--- config.mk ---
export PLATFORM = asap7
export DESIGN_NAME = imem_fetch_ctrl_flat
export DESIGN_NICKNAME = d
export VERILOG_FILES = /design/src/rtl/imem_fetch_ctrl_if.sv /design/src/rtl/imem_fetch_ctrl.sv /design/src/flat_wrapper.sv
export SDC_FILE = /design/constraint.sdc
export NUM_CORES = 1
export LEC_CHECK = 0
export ABC_AREA = 1
export BUFFER_PORTS_ARGS = -buffer_cell BUFx2_ASAP7_75t_R
export CAP_MARGIN = 5
export CELL_PAD_IN_SITES_DETAIL_PLACEMENT = 1
export CELL_PAD_IN_SITES_GLOBAL_PLACEMENT = 2
export CORE_MARGIN = 3
export CORE_UTILIZATION = 26
export CORNER = BC
export CTS_BUF_LIST = BUFx16f_ASAP7_75t_R
export DETAILED_ROUTE_END_ITERATION = 16
export GPL_ROUTABILITY_DRIVEN = 0
export PLACE_DENSITY_LB_ADDON = 0.1
export SYNTH_ARGS = -nofsm -noshare
export SYNTH_HDL_FRONTEND = slang
export SYNTH_SLANG_ARGS = --single-unit
--- constraint.sdc ---
# times in ps, capacitances in fF
create_clock -name clk_i -period 210 [get_ports clk_i]
set_input_delay 63 -clock clk_i [delete_from_list [all_inputs] [get_ports clk_i]]
set_output_delay 63 -clock clk_i [all_outputs]
set_load 0.5 [all_outputs]
--- src/rtl/imem_fetch_ctrl_if.sv ---
// Fetch, response, loader and byte-memory signals of imem_fetch_ctrl.
// Ports (slave = controller view):
//   fetch_req_i/fetch_pc_i/fetch_ready_o   : fetch request handshake
//   instr_valid_o/instr_ready_i/instr_o/imem_error_o : instruction response
//   load_req_i/load_addr_i/load_data_i/load_ack_o    : byte loader
//   mem_addr_o/mem_we_o/mem_wdata_o/mem_rdata_i      : byte memory port
interface imem_fetch_ctrl_if #(
  parameter int unsigned AW = 10
) ();
  logic          fetch_req_i;
  logic [63:0]   fetch_pc_i;
  logic          fetch_ready_o;
  logic          instr_valid_o;
  logic          instr_ready_i;
  logic [31:0]   instr_o;
  logic          imem_error_o;
  logic          load_req_i;
  logic [AW-1:0] load_addr_i;
  logic [7:0]    load_data_i;
  logic          load_ack_o;
  logic [AW-1:0] mem_addr_o;
  logic          mem_we_o;
  logic [7:0]    mem_wdata_o;
  logic [7:0]    mem_rdata_i;

  // Controller side.
  modport slave (
    input  fetch_req_i, fetch_pc_i, instr_ready_i,
           load_req_i, load_addr_i, load_data_i, mem_rdata_i,
    output fetch_ready_o, instr_valid_o, instr_o, imem_error_o,
           load_ack_o, mem_addr_o, mem_we_o, mem_wdata_o
  );

  // Environment side (fetch unit, consumer, loader, memory).
  modport master (
    output fetch_req_i, fetch_pc_i, instr_ready_i,
           load_req_i, load_addr_i, load_data_i, mem_rdata_i,
    input  fetch_ready_o, instr_valid_o, instr_o, imem_error_o,
           load_ack_o, mem_addr_o, mem_we_o, mem_wdata_o
  );
endinterface

--- src/rtl/imem_fetch_ctrl.sv ---
// Instruction fetch controller over a byte-wide instruction memory.
// Assembles a 32-bit little-endian word from four sequential byte reads,
// flags out-of-range fetches, and lets a loader write bytes while idle.
// Ports:
//   clk_i   : clock, rising edge
//   rst_n_i : synchronous active-low reset
//   bus     : imem_fetch_ctrl_if.slave (fetch, response, loader, memory)
module imem_fetch_ctrl #(
  parameter int unsigned MEM_BYTES = 1024,
  parameter int unsigned AW        = 10
) (
  input  logic             clk_i,
  input  logic             rst_n_i,
  imem_fetch_ctrl_if.slave bus
);

  typedef enum logic [1:0] {IDLE, FETCH, RESP, ERR} state_t;

  localparam int unsigned CW       = 3;
  // Counter values 0..3 issue byte addresses; value 4 is the final capture cycle.
  localparam logic [CW-1:0] LAST_CNT = CW'(4);
  localparam logic [63:0]   LAST_PC  = 64'(MEM_BYTES - 4);

  state_t        state_q, state_d;
  logic [CW-1:0] cnt_q;
  logic [AW-1:0] pc_q;
  logic [31:0]   word_q;
  logic          accept_c;
  logic          in_range_c;
  logic [1:0]    byte_idx_c;

  // Loader wins over fetch in IDLE.
  assign accept_c   = (state_q == IDLE) && bus.fetch_req_i && !bus.load_req_i;
  // Full 64-bit compare so any bit above AW forces the error path.
  assign in_range_c = (bus.fetch_pc_i <= LAST_PC);
  // Byte returned this cycle belongs to the address issued one cycle earlier.
  assign byte_idx_c = 2'(cnt_q - CW'(1));

  // State register.
  always_ff @(posedge clk_i) begin
    if (!rst_n_i) begin
      state_q <= IDLE;
    end else begin
      state_q <= state_d;
    end
  end

  // Next-state logic.
  always_comb begin
    state_d = state_q;
    unique case (state_q)
      IDLE: begin
        if (accept_c) begin
          state_d = in_range_c ? FETCH : ERR;
        end
      end
      FETCH: begin
        if (cnt_q == LAST_CNT) begin
          state_d = RESP;
        end
      end
      RESP, ERR: begin
        if (bus.instr_ready_i) begin
          state_d = IDLE;
        end
      end
      default: state_d = IDLE;
    endcase
  end

  // Fetch datapath: pc latch, byte counter, word assembly.
  always_ff @(posedge clk_i) begin
    if (!rst_n_i) begin
      cnt_q  <= '0;
      pc_q   <= '0;
      word_q <= '0;
    end else begin
      if (accept_c) begin
        pc_q  <= bus.fetch_pc_i[AW-1:0];
        cnt_q <= '0;
      end else if (state_q == FETCH) begin
        cnt_q <= (cnt_q == LAST_CNT) ? '0 : cnt_q + CW'(1);
        if (cnt_q != '0) begin
          word_q[{byte_idx_c, 3'b000} +: 8] <= bus.mem_rdata_i;
        end
      end
    end
  end

  // Output decode; everything is forced low while reset is asserted.
  always_comb begin
    bus.fetch_ready_o = 1'b0;
    bus.load_ack_o    = 1'b0;
    bus.mem_we_o      = 1'b0;
    bus.mem_addr_o    = '0;
    bus.mem_wdata_o   = '0;
    bus.instr_valid_o = 1'b0;
    bus.instr_o       = 32'h0;
    bus.imem_error_o  = 1'b0;
    if (rst_n_i) begin
      unique case (state_q)
        IDLE: begin
          if (bus.load_req_i) begin
            bus.mem_we_o    = 1'b1;
            bus.mem_addr_o  = bus.load_addr_i;
            bus.mem_wdata_o = bus.load_data_i;
            bus.load_ack_o  = 1'b1;
          end
          bus.fetch_ready_o = bus.fetch_req_i && !bus.load_req_i;
        end
        FETCH: begin
          if (cnt_q != LAST_CNT) begin
            bus.mem_addr_o = pc_q + AW'(cnt_q);
          end
        end
        RESP: begin
          bus.instr_valid_o = 1'b1;
          bus.instr_o       = word_q;
        end
        ERR: begin
          bus.instr_valid_o = 1'b1;
          bus.imem_error_o  = 1'b1;
        end
        default: ;
      endcase
    end
  end

endmodule
--- src/flat_wrapper.sv ---
// flat-port wrapper written by rule: the top's interface ports become plain ports
module imem_fetch_ctrl_flat 
#(
  parameter int unsigned MEM_BYTES = 1024,
  parameter int unsigned AW        = 10
)
  (clk_i, rst_n_i, bus_fetch_req_i, bus_fetch_pc_i, bus_instr_ready_i, bus_load_req_i, bus_load_addr_i, bus_load_data_i, bus_mem_rdata_i, bus_fetch_ready_o, bus_instr_valid_o, bus_instr_o, bus_imem_error_o, bus_load_ack_o, bus_mem_addr_o, bus_mem_we_o, bus_mem_wdata_o);
  imem_fetch_ctrl_if #(.AW(AW)) bus_i ();
  input  logic clk_i;
  input  logic rst_n_i;
  input wire logic [$bits(bus_i.fetch_req_i)-1:0] bus_fetch_req_i;
  input wire logic [$bits(bus_i.fetch_pc_i)-1:0] bus_fetch_pc_i;
  input wire logic [$bits(bus_i.instr_ready_i)-1:0] bus_instr_ready_i;
  input wire logic [$bits(bus_i.load_req_i)-1:0] bus_load_req_i;
  input wire logic [$bits(bus_i.load_addr_i)-1:0] bus_load_addr_i;
  input wire logic [$bits(bus_i.load_data_i)-1:0] bus_load_data_i;
  input wire logic [$bits(bus_i.mem_rdata_i)-1:0] bus_mem_rdata_i;
  output wire logic [$bits(bus_i.fetch_ready_o)-1:0] bus_fetch_ready_o;
  output wire logic [$bits(bus_i.instr_valid_o)-1:0] bus_instr_valid_o;
  output wire logic [$bits(bus_i.instr_o)-1:0] bus_instr_o;
  output wire logic [$bits(bus_i.imem_error_o)-1:0] bus_imem_error_o;
  output wire logic [$bits(bus_i.load_ack_o)-1:0] bus_load_ack_o;
  output wire logic [$bits(bus_i.mem_addr_o)-1:0] bus_mem_addr_o;
  output wire logic [$bits(bus_i.mem_we_o)-1:0] bus_mem_we_o;
  output wire logic [$bits(bus_i.mem_wdata_o)-1:0] bus_mem_wdata_o;
  assign bus_i.fetch_req_i = bus_fetch_req_i;
  assign bus_i.fetch_pc_i = bus_fetch_pc_i;
  assign bus_i.instr_ready_i = bus_instr_ready_i;
  assign bus_i.load_req_i = bus_load_req_i;
  assign bus_i.load_addr_i = bus_load_addr_i;
  assign bus_i.load_data_i = bus_load_data_i;
  assign bus_i.mem_rdata_i = bus_mem_rdata_i;
  assign bus_fetch_ready_o = bus_i.fetch_ready_o;
  assign bus_instr_valid_o = bus_i.instr_valid_o;
  assign bus_instr_o = bus_i.instr_o;
  assign bus_imem_error_o = bus_i.imem_error_o;
  assign bus_load_ack_o = bus_i.load_ack_o;
  assign bus_mem_addr_o = bus_i.mem_addr_o;
  assign bus_mem_we_o = bus_i.mem_we_o;
  assign bus_mem_wdata_o = bus_i.mem_wdata_o;
  imem_fetch_ctrl #(.MEM_BYTES(MEM_BYTES), .AW(AW)) u_core (.clk_i(clk_i), .rst_n_i(rst_n_i), .bus(bus_i));
endmodule
# Word level (Yosys, flattened, before mapping)
# Cells that the tools add are included.
# totals
inputBits	95
ff_bits	47
elab_cells	56
output_inout_bits	55
# op_classes
n_bitwise	2
add_sub_neg	4
shifts	2
order_cmp	1
eq_ne	8
reduce_logical	10
n_mux	25
# ops
op	count
$le 64x10->1 const B	1
$mux 32	2
$bwmux 32	1
$shift 8x7->32 const A	1
$shiftx 8x7->32	1
$mux 10	3
$mux 8	3
$pmux 10 s2	1
$add 10x3->10	1
$mux 1	9
$mux 2	4
$neg 5->7	1
$ne 2x1->1 const B	3
$pmux 2 s3	1
$reduce_and 3->1	2
$eq 2x2->1 const B	2
$reduce_or 2->1	2
$add 3x1->3 const B	1
$eq 3x3->1 const B	1
$logic_and 1x1->1	3
$mux 3	1
$ne 3x3->1 const B	1
$reduce_bool 3->1	1
$eq 2x1->1 const B	1
other kinds (4)	5

# Longest topological paths before layout
# Gate-level depths: netlist of the first run.
# logic_depth
depth_word	5
ltp_mapped	9
ltp_nobuf	8

# Worst setup path before layout of the first run
# Ideal clock, no wire load.
# synth_timing
kind	reg2out
from	reg u_core.cnt_q[0]
to	out bus_mem_addr_o[5]
required_ps	147.0
path_stages_with_launch	9
n_path_buf	0
path_slack_ps	-12.2
arrival_time_ps	159.2
path_cell_list	DFFHQNx1 -> INVx2 -> NAND2x2 -> NOR2x2 -> OAI21x1 -> INVx2 -> NAND2x1 -> AND2x2 -> AO21x2
# synth_via
elab_chain_cells	4
word_cells_on_any_way	5
cone_classes	add/sub (1); eq/ne (1); mux (3)
# synth_rtl
item	line_no	text
start, declared	imem_fetch_ctrl.sv:25	logic [CW-1:0] cnt_q;
start signal, assigned	imem_fetch_ctrl.sv:82	cnt_q <= (cnt_q == LAST_CNT) ? '0 : cnt_q + CW'(1);
$add 10x3->10 or $ne 3x3->1 (tied branches)	imem_fetch_ctrl.sv:113, imem_fetch_ctrl.sv:112	
$mux 10 *	imem_fetch_ctrl.sv:112	if (cnt_q != LAST_CNT) begin
$pmux 10 s2 *	imem_fetch_ctrl.sv:101	unique case (state_q)
$mux 10 *	imem_fetch_ctrl.sv:100	if (rst_n_i) begin
end, declared	flat_wrapper.sv:23	output wire logic [$bits(bus_i.mem_addr_o)-1:0] bus_mem_addr_o;
# Every way passes the cells marked *; elsewhere a longest branch is shown, timed or not.

# Worst setup path in the final report of the first run
# layout_timing
from	reg u_core.cnt_q[1]
to	out bus_mem_addr_o[9]
# The elaborated chain is that of the path after synthesis.

==> flow_summary_export.csv, run 1 <==
group,metric,value,unit
cells_and_area,multi_input_area,27.8,um2
grt,grt_max_degree,37,
power_and_ir_drop,total_power,0.925,mW
setup_path,crit_arrival,203,ps
synth,syn-num-nets,439,
power_and_ir_drop,cell_internal_pwr,0.690,mW
setup_path,rr_worst_depth,8,
routing,drt-total-wl,1.55,mm
outcome,violations,"setup timing",
routing,num_vias,3794,
routing,drtIter0Drc,44,
synth,synth_commonest_cells,"NOR2x1, DFFHQNx1, NAND2x1",
routing,firstDrtPassIters,4,
synth,async_reset_ff_share,0,%
routing,wl_per_cell,2.44,um
clock_tree,max-clock-path-buffers,2,
clock_tree,clk_pin_slew,10,ps
clock_tree,insertion_delay,33,ps
power_and_ir_drop,p_per_area,13900,nW/um2
routing,vias_per_cell,5.96,
floorplanning,die_w,18.7,um
clock_tree,cts_tree,"built",
grt,grt-ovfl-total,0,
cells_and_area,num-fill-cells,1038,
setup_path,worstSetupPathType,"reg -> out",
power_and_ir_drop,power_frac_clock,39.3,%
cells_and_area,antenna_cells,0,
outcome,status,"finished, violations left",
placement,hpwlAfterDp,1.28,mm
sta,period_minus_slack,266,ps
setup_path,startpoint,"u_core.cnt_q[1]",
sta,finalCritPeriodShare,126,%
cells_and_area,fin_nets,639,
floorplanning,core_area,157,um2
power_and_ir_drop,ir_drop,0.00492,V
min_path,hp-class,"in -> reg",
synth,syn-cell-area,41.8,um2
clock_tree,cts-htree-levels,2,
setup_path,cp-end-kind,"output pin",
floorplanning,std_cell_rows,46,
power_and_ir_drop,comb_power_share,22.1,%
power_and_ir_drop,leakage,48.2,nW
synth,ys_seq_area_share,32.8,%
power_and_ir_drop,p_seq_share,38.6,%
sta,finalSetupViolations,54,
clock_tree,cts_sinks,47,
synth,yosysWarnings,1,
setup_path,r2r_start,"u_core.state_q[0]",
floorplanning,dieArea,349,um2
power_and_ir_drop,sw_frac_of_total,25.5,%
floorplanning,ios,150,
clock_tree,numCtsBuffers,5,
clock_tree,cts_hold_buf,0,
cells_and_area,seq_area,13.7,um2
sta,slew_viol_final,0,
grt,grt_pass1_wl,2.24,mm
synth,ys_types,33,
synth,avgSynthCellArea,0.122,um2
run,cap_violations,0,
synth,synthCells,344,
synth,ys_seq_elements,47,
clock_tree,ctsRootBufferMaster,"BUFx16f",
sta,tightest_slew,70.5,ps
synth,netlist.top_cell.by_area,"DFFHQNx1",
power_and_ir_drop,p_sw,0.236,mW
setup_path,critPathRequiredTime,147,ps
sta,finClkSkew,2.23,ps
sta,setup_slack,-55.6,ps
cells_and_area,drive_gt1_share,60.7,%
floorplanning,die_height,18.7,um
sta,slew_headroom,78.0,%
sta,fmax,3.76,GHz
placement,port_buffers,149,
sta,rsz0062_at_grt,"yes",
sta,worst_hold_slack,45.8,ps
routing,remaining_drc_errors,0,
floorplanning,initial_utilization,26.7,%
sta,finalHoldViolations,0,
min_path,hold_start,"bus_fetch_pc_i[0]",
routing,drtAntennaViolNets,0,
min_path,hold_path_depth,2,
setup_path,cp-start-kind,"flip-flop",
synth,synth_area_leaders,"DFFHQNx1, NOR2x1, NAND2x1",
synth,yosys.cell_count.top_type,"NOR2x1",
synth,yosysTopAreaCellShare,32.8,%
setup_path,crit_fanout,4,
synth,synth-main-ff-cell,"DFFHQNx1",
grt,grt_pass1_vias,3934,
grt,grtUsageTotal,5.30,%
cells_and_area,area_growth,59.1,%
## power groups by stage
stage,combinational (mW),clock [mW],sequential [mW]
5_1_grt,0.214,0.379,0.357
3_3_place_gp,0.157,0,0.366
3_5_place_dp,0.159,0,0.366
4_1_cts,0.199,0.368,0.357
6_report,0.205,0.364,0.357
2_1_floorplan,0.0750,0,0.367
## area by class of cell
cell class / count / area share (%)
clock inverter: 3 / 0.285
multi-input combinational: 251 / 41.8
timing repair buffer: 212 / 28.8
sequential: 47 / 20.6
tap: 92 / 4.03
clock buffer: 5 / 2.41
inverter: 27 / 2.02
## logic make-up after synthesis
family	synth area share [%]
flip-flops	32.8
XOR/XNOR	0.802
buffers and inverters	7.18
AO/OA/AOI/OAI	20.3
AND/OR/NAND/NOR	38.9
## metrics by stage
step	std cells	util [%]	TNS [ps]	cell area, um2	setup slack (ps)
3_5_place_dp	608	36.6	-1068	57.4	-27.9
6_report	637	42.4	-1446	66.5	-55.6
2_1_floorplan	344	-	-15.4	41.9	-7.85
5_1_grt	637	42.4	-1852	66.5	-64.9
4_1_cts	629	41.4	-1535	65.0	-59.4
3_3_place_gp	608	36.6	-953	57.4	-25.5
## placed cells by master, fill, tap and decap left out, types with 5 or more instances in the layout
master,Yosys,layout
NOR2x1,74,44
NAND2x1,42,40
NOR2x2,2,32
OA21x2,10,10
OAI21x1,5,5
BUFx6f,3,22
OA211x2,26,26
INVx1,22,20
AND2x4,1,11
AND2x2,22,12
NAND2x2,3,5
OR4x1,8,8
AND3x1,13,11
INVx2,5,7
BUFx3,7,91
BUFx16f,0,5
AO22x1,12,12
DFFHQNx1,47,45
BUFx2,8,94
AO21x1,10,10
## critical path, cell delays in order (launching register included)
cell      delay (ps)
DFFHQNx2          48
XNOR2x1           25
BUFx6f            17
OAI21x1           10
NAND3x1           18
NOR3x1            15
OAI21x1           15
NAND2x1            8
BUFx3             13
## registers in the layout (all words and copies together), names as in the netlist
signal	count
u_core.word_q	32
u_core.state_q	2
u_core.pc_q	10
u_core.cnt_q	3
## routing by layer
layer	wire length, um	GRT usage (%)
M2	506	8.98
M3	591	8.68
M7	0	0
M5	161	3.35
M6	0	0
M4	293	5.62
## what timing repair did
action                                  CTS  global route
gates cloned                              4             0
setup buffers                             9            12
resized for setup                       127            24
pin swaps                                14            18
endpoints found under the setup margin   54            54
## worst paths after layout
path	to	slack, ps
max	bus_mem_addr_o[9]	-56
min	u_core.pc_q[0]	46
max reg2reg	u_core.word_q[0]	18
min reg2reg	u_core.pc_q[7]	46
Note: power is estimated with default switching activity, not from simulation.
==> inputs of run 2 (changes only) <==
- RECOVER_POWER: unset -> 25
==> run 2 against run 1 <==
Net effect: the flow still finishes with violations (setup timing); clock skew about the same; combinational power fell by 2%; sequential cell count unchanged; core utilization shrank 0.10 points; non-clock buffer count stayed put; clock-buffer cell count stayed put; die area is the same; first-iteration DRC count is 14% higher; sequential share of layout area about the same; via count is 0.21% higher; worst setup slack about the same.
==> flow_summary_export.csv, run 2 (synthesis gave the netlist of run 1 again) <==
group,metric,value,unit
setup_path,crit_top_cell,"OAI21x1",
sta,worst_hold_slack,45.5,ps
setup_path,crit_fanout,4,
power_and_ir_drop,leakage,47.9,nW
routing,m2_length,504,um
routing,drt-total-wl,1.56,mm
clock_tree,cts-htree-levels,2,
routing,num_vias,3802,
setup_path,rr_worst_depth,8,
clock_tree,insertion_delay,33,ps
sta,period_minus_slack,266,ps
grt,grt-ovfl-total,0,
sta,rsz0062_at_grt,"yes",
cells_and_area,final_common_cell,"BUFx2",
cells_and_area,mostFrequentLayoutCells,"BUFx2, BUFx3, DFFHQNx1, NOR2x1, NAND2x1",
grt,grt_max_degree,37,
cells_and_area,fin_nets,639,
cells_and_area,num-fill-cells,1039,
sta,finalCritPeriodShare,127,%
clock_tree,max-clock-path-buffers,2,
sta,slew_headroom,78.2,%
clock_tree,clk_pin_slew,10,ps
sta,setup_slack,-55.7,ps
placement,dp_cells,608,
sta,finClkSkew,2.24,ps
cells_and_area,reg_top3,"u_core.word_q x32, u_core.pc_q x10, u_core.cnt_q x3",
clock_tree,cts_tree,"built",
setup_path,cpPeakStageDelay,48,ps
placement,port_buffers,149,
routing,firstDrtPassIters,4,
routing,vias_per_cell,5.97,
routing,remaining_drc_errors,0,
outcome,status,"finished, violations left",
power_and_ir_drop,p_seq_share,38.7,%
routing,wl_m3,594,um
grt,grt_pass1_wl,2.24,mm
clock_tree,numCtsBuffers,5,
cells_and_area,drive_gt1_share,60.7,%
floorplanning,initial_utilization,26.7,%
setup_path,cp_slowest_cell,"DFFHQNx2",
routing,drtAntennaViolNets,0,
power_and_ir_drop,comb_power_share,21.8,%
cells_and_area,layout.cells.non_filler,637,
routing,wl_per_cell,2.44,um
sta,finalSetupViolations,54,
cells_and_area,regMostFlops,"u_core.word_q",
placement,hpwlAfterDp,1.28,mm
routing,drtIter0Drc,50,
sta,fmax,3.76,GHz
floorplanning,die_w,18.7,um
clock_tree,cts_sinks,47,
setup_path,critPathRequiredTime,147,ps
power_and_ir_drop,ir_drop,0.00491,V
power_and_ir_drop,sw_frac_of_total,25.5,%
cells_and_area,area_growth,58.7,%
grt,grt_pass1_vias,3934,
setup_path,cp-end-kind,"output pin",
setup_path,cp-start-kind,"flip-flop",
setup_path,path_buf_inv,2,
cells_and_area,antenna_cells,0,
sta,tightest_slew,69.7,ps
cells_and_area,largest_register_ff_count,32,
power_and_ir_drop,p_sw,0.236,mW
grt,grtUsageTotal,5.30,%
run,cap_violations,0,
power_and_ir_drop,power_frac_clock,39.5,%
setup_path,crit_arrival,203,ps
power_and_ir_drop,total_power,0.922,mW
floorplanning,die_height,18.7,um
min_path,hp-class,"in -> reg",
clock_tree,cts_hold_buf,0,
min_path,hold_path_depth,2,
sta,final.setup.tns,-1490,ps
floorplanning,dieArea,349,um2
clock_tree,ctsRootBufferMaster,"BUFx16f",
setup_path,critPathTopFamily,"flip-flops",
setup_path,path_cells,"XNOR2x1, BUFx6f, OAI21x1, NAND3x1, NOR3x1, OAI21x1, NAND2x1, BUFx3",
sta,slew_viol_final,0,
floorplanning,std_cell_rows,46,
floorplanning,ios,150,
outcome,violations,"setup timing",
placement,dp_slack,-27.9,ps
routing,wl_m4,295,um
setup_path,worstSetupPathType,"reg -> out",
floorplanning,core_area,157,um2
power_and_ir_drop,cell_internal_pwr,0.687,mW
setup_path,crit_cells,8,
sta,finalHoldViolations,0,
power_and_ir_drop,p_per_area,13900,nW/um2
## run 2: area by class of cell
cell class	instances	area, um2	area share [%]
Multi-Input combinational cell	251	27.7	41.8
Tap cell	92	2.68	4.04
Inverter	27	1.34	2.02
Clock inverter	3	0.190	0.286
Clock buffer	5	1.60	2.42
Sequential cell	47	13.7	20.7
Timing Repair Buffer	212	19.1	28.8
## run 2: what timing repair did
item | CTS | global route
cloned | 4 | 0
pin swaps | 14 | 18
setup endpoints to repair | 54 | 54
endpoints found under the hold margin | 0 | 0
gates resized for setup | 127 | 24
setup buffers | 9 | 12
## run 2: final timing paths
path	from	endpoint	slack, ps
worst max register to register	u_core.state_q[0]	u_core.word_q[0]	18
worst max-delay path	u_core.cnt_q[1]	bus_mem_addr_o[9]	-56
worst min register to register	u_core.pc_q[7]	u_core.pc_q[7]	46
worst min-delay path	bus_fetch_pc_i[0]	u_core.pc_q[0]	46
## run 2: routing by layer
metal / share of wire (%) / global-route usage (%)
M2: 32 / 8.98
M4: 19 / 5.62
M7: 0 / 0
M6: 0 / 0
M3: 38 / 8.68
M5: 10 / 3.35
## run 2: metrics by stage
step / instance area (um2) / utilization, %
floorplan: 41.9 / -
global placement: 57.4 / 36.6
detailed placement: 57.4 / 36.6
CTS: 65.0 / 41.4
global route: 66.4 / 42.3
finish: 66.4 / 42.3
## run 2: power by group through the flow
stage          logic (mW)  clock network, mW  registers, mW
6_report            0.201              0.364          0.357
5_1_grt             0.211              0.379          0.357
4_1_cts             0.199              0.368          0.357
3_5_place_dp        0.159                  0          0.366
3_3_place_gp        0.157                  0          0.366
2_1_floorplan      0.0750                  0          0.367
==> inputs of run 3 (changes only) <==
- SKIP_CTS_REPAIR_TIMING: unset -> 1
==> run 3 against run 2 <==
Net effect: via count is 2.7% lower; largest cell class unchanged; first-iteration DRC count is 16% higher; core utilization is 1.8 points lower; clock skew is 0.092 ps higher; worst setup slack worse by 3.1 ps; the run still ends with setup timing unresolved; wire length is 2.8% lower; maximum frequency is 1.1% lower.
==> flow_summary_export.csv, run 3 (synthesis gave the netlist of run 1 again) <==
group,metric,value,unit
sta,finalHoldViolations,0,
routing,wl_per_cell,2.43,um
routing,remaining_drc_errors,0,
sta,slew_headroom,80.9,%
clock_tree,numCtsBuffers,5,
floorplanning,core_area,157,um2
grt,grtUsageTotal,5.07,%
routing,firstDrtPassIters,4,
sta,rsz0062_at_grt,"yes",
routing,drtIter0Drc,58,
routing,wl_m3,580,um
clock_tree,insertion_delay,33,ps
min_path,hold_start,"bus_fetch_pc_i[0]",
sta,finClkSkew,2.34,ps
clock_tree,cts_tree,"built",
sta,setup_slack,-58.7,ps
routing,wl_m4,293,um
cells_and_area,final_common_cell,"BUFx2",
floorplanning,initial_utilization,26.7,%
floorplanning,die_height,18.7,um
clock_tree,clk_pin_slew,10,ps
power_and_ir_drop,cell_internal_pwr,0.674,mW
floorplanning,ios,150,
clock_tree,ctsRootBufferMaster,"BUFx16f",
cells_and_area,reg_top3,"u_core.word_q x32, u_core.pc_q x10, u_core.cnt_q x3",
setup_path,crit_arrival,206,ps
floorplanning,dieArea,349,um2
cells_and_area,drive_gt1_share,57.4,%
routing,vias_per_cell,5.95,
power_and_ir_drop,p_seq_share,39.6,%
setup_path,r2r-end,"u_core.word_q[0]",
min_path,hold_path_depth,2,
sta,slew_viol_final,0,
placement,dp_slack,-27.9,ps
grt,grt_pass1_wl,2.14,mm
sta,period_minus_slack,269,ps
setup_path,r2r_start,"u_core.cnt_q[1]",
clock_tree,cts_sinks,47,
sta,finalCritPeriodShare,128,%
power_and_ir_drop,p_sw,0.229,mW
power_and_ir_drop,leakage,43.7,nW
cells_and_area,fin_nets,624,
placement,hpwlAfterDp,1.28,mm
power_and_ir_drop,p_per_area,14200,nW/um2
run,cap_violations,0,
cells_and_area,mostFrequentLayoutCells,"BUFx2, BUFx3, NOR2x1, DFFHQNx1, NAND2x1",
sta,finalSetupViolations,54,
grt,grt-ovfl-total,0,
setup_path,cp-start-kind,"flip-flop",
setup_path,worstSetupPathType,"reg -> out",
power_and_ir_drop,ir_drop,0.00487,V
cells_and_area,area_growth,51.8,%
setup_path,crit_fanout,4,
cells_and_area,regMostFlops,"u_core.word_q",
min_path,hp-class,"in -> reg",
clock_tree,max-clock-path-buffers,2,
setup_path,cp-end-kind,"output pin",
sta,final.setup.tns,-1625,ps
routing,drt-total-wl,1.51,mm
grt,grt_pass1_vias,3811,
setup_path,r2r_slack,28,ps
grt,grt_max_degree,37,
floorplanning,die_w,18.7,um
outcome,status,"finished, violations left",
floorplanning,std_cell_rows,46,
min_path,hold-path-endpoint,"u_core.pc_q[0]",
cells_and_area,largest_register_ff_count,32,
cells_and_area,antenna_cells,0,
clock_tree,cts-htree-levels,2,
sta,tightest_slew,61.1,ps
placement,port_buffers,149,
sta,fmax,3.72,GHz
outcome,violations,"setup timing",
routing,drtAntennaViolNets,0,
power_and_ir_drop,power_frac_clock,40.2,%
routing,num_vias,3699,
setup_path,rr_worst_depth,6,
setup_path,critPathRequiredTime,147,ps
routing,m2_length,490,um
power_and_ir_drop,comb_power_share,20.2,%
power_and_ir_drop,sw_frac_of_total,25.3,%
==> run 3: cell types whose count changed in the layout (fill, tap and decap cells not counted) <==
cell     previous run  this run
AND2x4             10         9
BUFx12f             4         1
NOR2x1             44        54
AND3x4              3         2
NOR2x2             32        22
BUFx6f             21        20
BUFx2              97       111
AND2x2             13        14
INVx4               2         1
AND3x1             11        12
INVx1              20        21
BUFx3              89        64
==> run 3: through the flow <==
stage / util, % / area, um2 / hold slack (ps) / total power [mW] / instances
after floorplan: - / 41.9 / 43.8 / 0.442 / 344
after global placement: 36.6 / 57.4 / 45.7 / 0.523 / 608
after global routing: 40.4 / 63.5 / 44.3 / 0.928 / 622
final: 40.4 / 63.5 / 45.8 / 0.903 / 622
after detailed placement: 36.6 / 57.4 / 45.8 / 0.525 / 608
after CTS: 37.7 / 59.2 / 43.6 / 0.885 / 616
==> run 3: power groups by stage <==
stage / clock network, mW / registers (mW) / logic [mW]
after floorplan: 0 / 0.367 / 0.0750
after global placement: 0 / 0.366 / 0.157
after detailed placement: 0 / 0.366 / 0.159
after CTS: 0.368 / 0.358 / 0.159
after global routing: 0.379 / 0.357 / 0.192
final: 0.363 / 0.358 / 0.183
==> run 3: worst max-delay path, cell delays in order, from the launching register on <==
cell and delay [ps]:
DFFHQNx2 49, XNOR2x1 26, NOR2x2 12, OAI21x1 20, INVx2 11, NAND2x1 12, AND2x2 15, AO21x2 14
BUFx3 11
==> run 3: area by class of cell <==
| cell class | count | area (um2) |
|---|---|---|
| Fill cell | 1028 | 93.5 |
| Multi-Input combinational cell | 251 | 27.0 |
| Timing Repair Buffer | 197 | 17.0 |
| Sequential cell | 47 | 13.7 |
| Tap cell | 92 | 2.68 |
| Clock buffer | 5 | 1.60 |
| Inverter | 27 | 1.30 |
| Clock inverter | 3 | 0.190 |
==> run 3: worst max-delay path by stage <==
stage                     slack [ps]       startpoint  depth (start not counted)           endpoint
after CTS                        -62  u_core.cnt_q[1]                          9  bus_mem_addr_o[5]
after detailed placement         -28          rst_n_i                          7    bus_instr_o[17]
final                            -59  u_core.cnt_q[1]                          8  bus_mem_addr_o[5]
after global placement           -25          rst_n_i                          7    bus_instr_o[27]
after global routing             -66  u_core.cnt_q[1]                          9  bus_mem_addr_o[5]
after floorplan                   -8  u_core.cnt_q[1]                          7  bus_mem_addr_o[5]
==> run 3: metal layers <==
layer  vias up  global-route usage, %
M1        1513                      -
M2        1877                   8.37
M3         212                   8.09
M4          95                   5.73
M5           2                   3.43
M6           0                      0
M7           -                      0
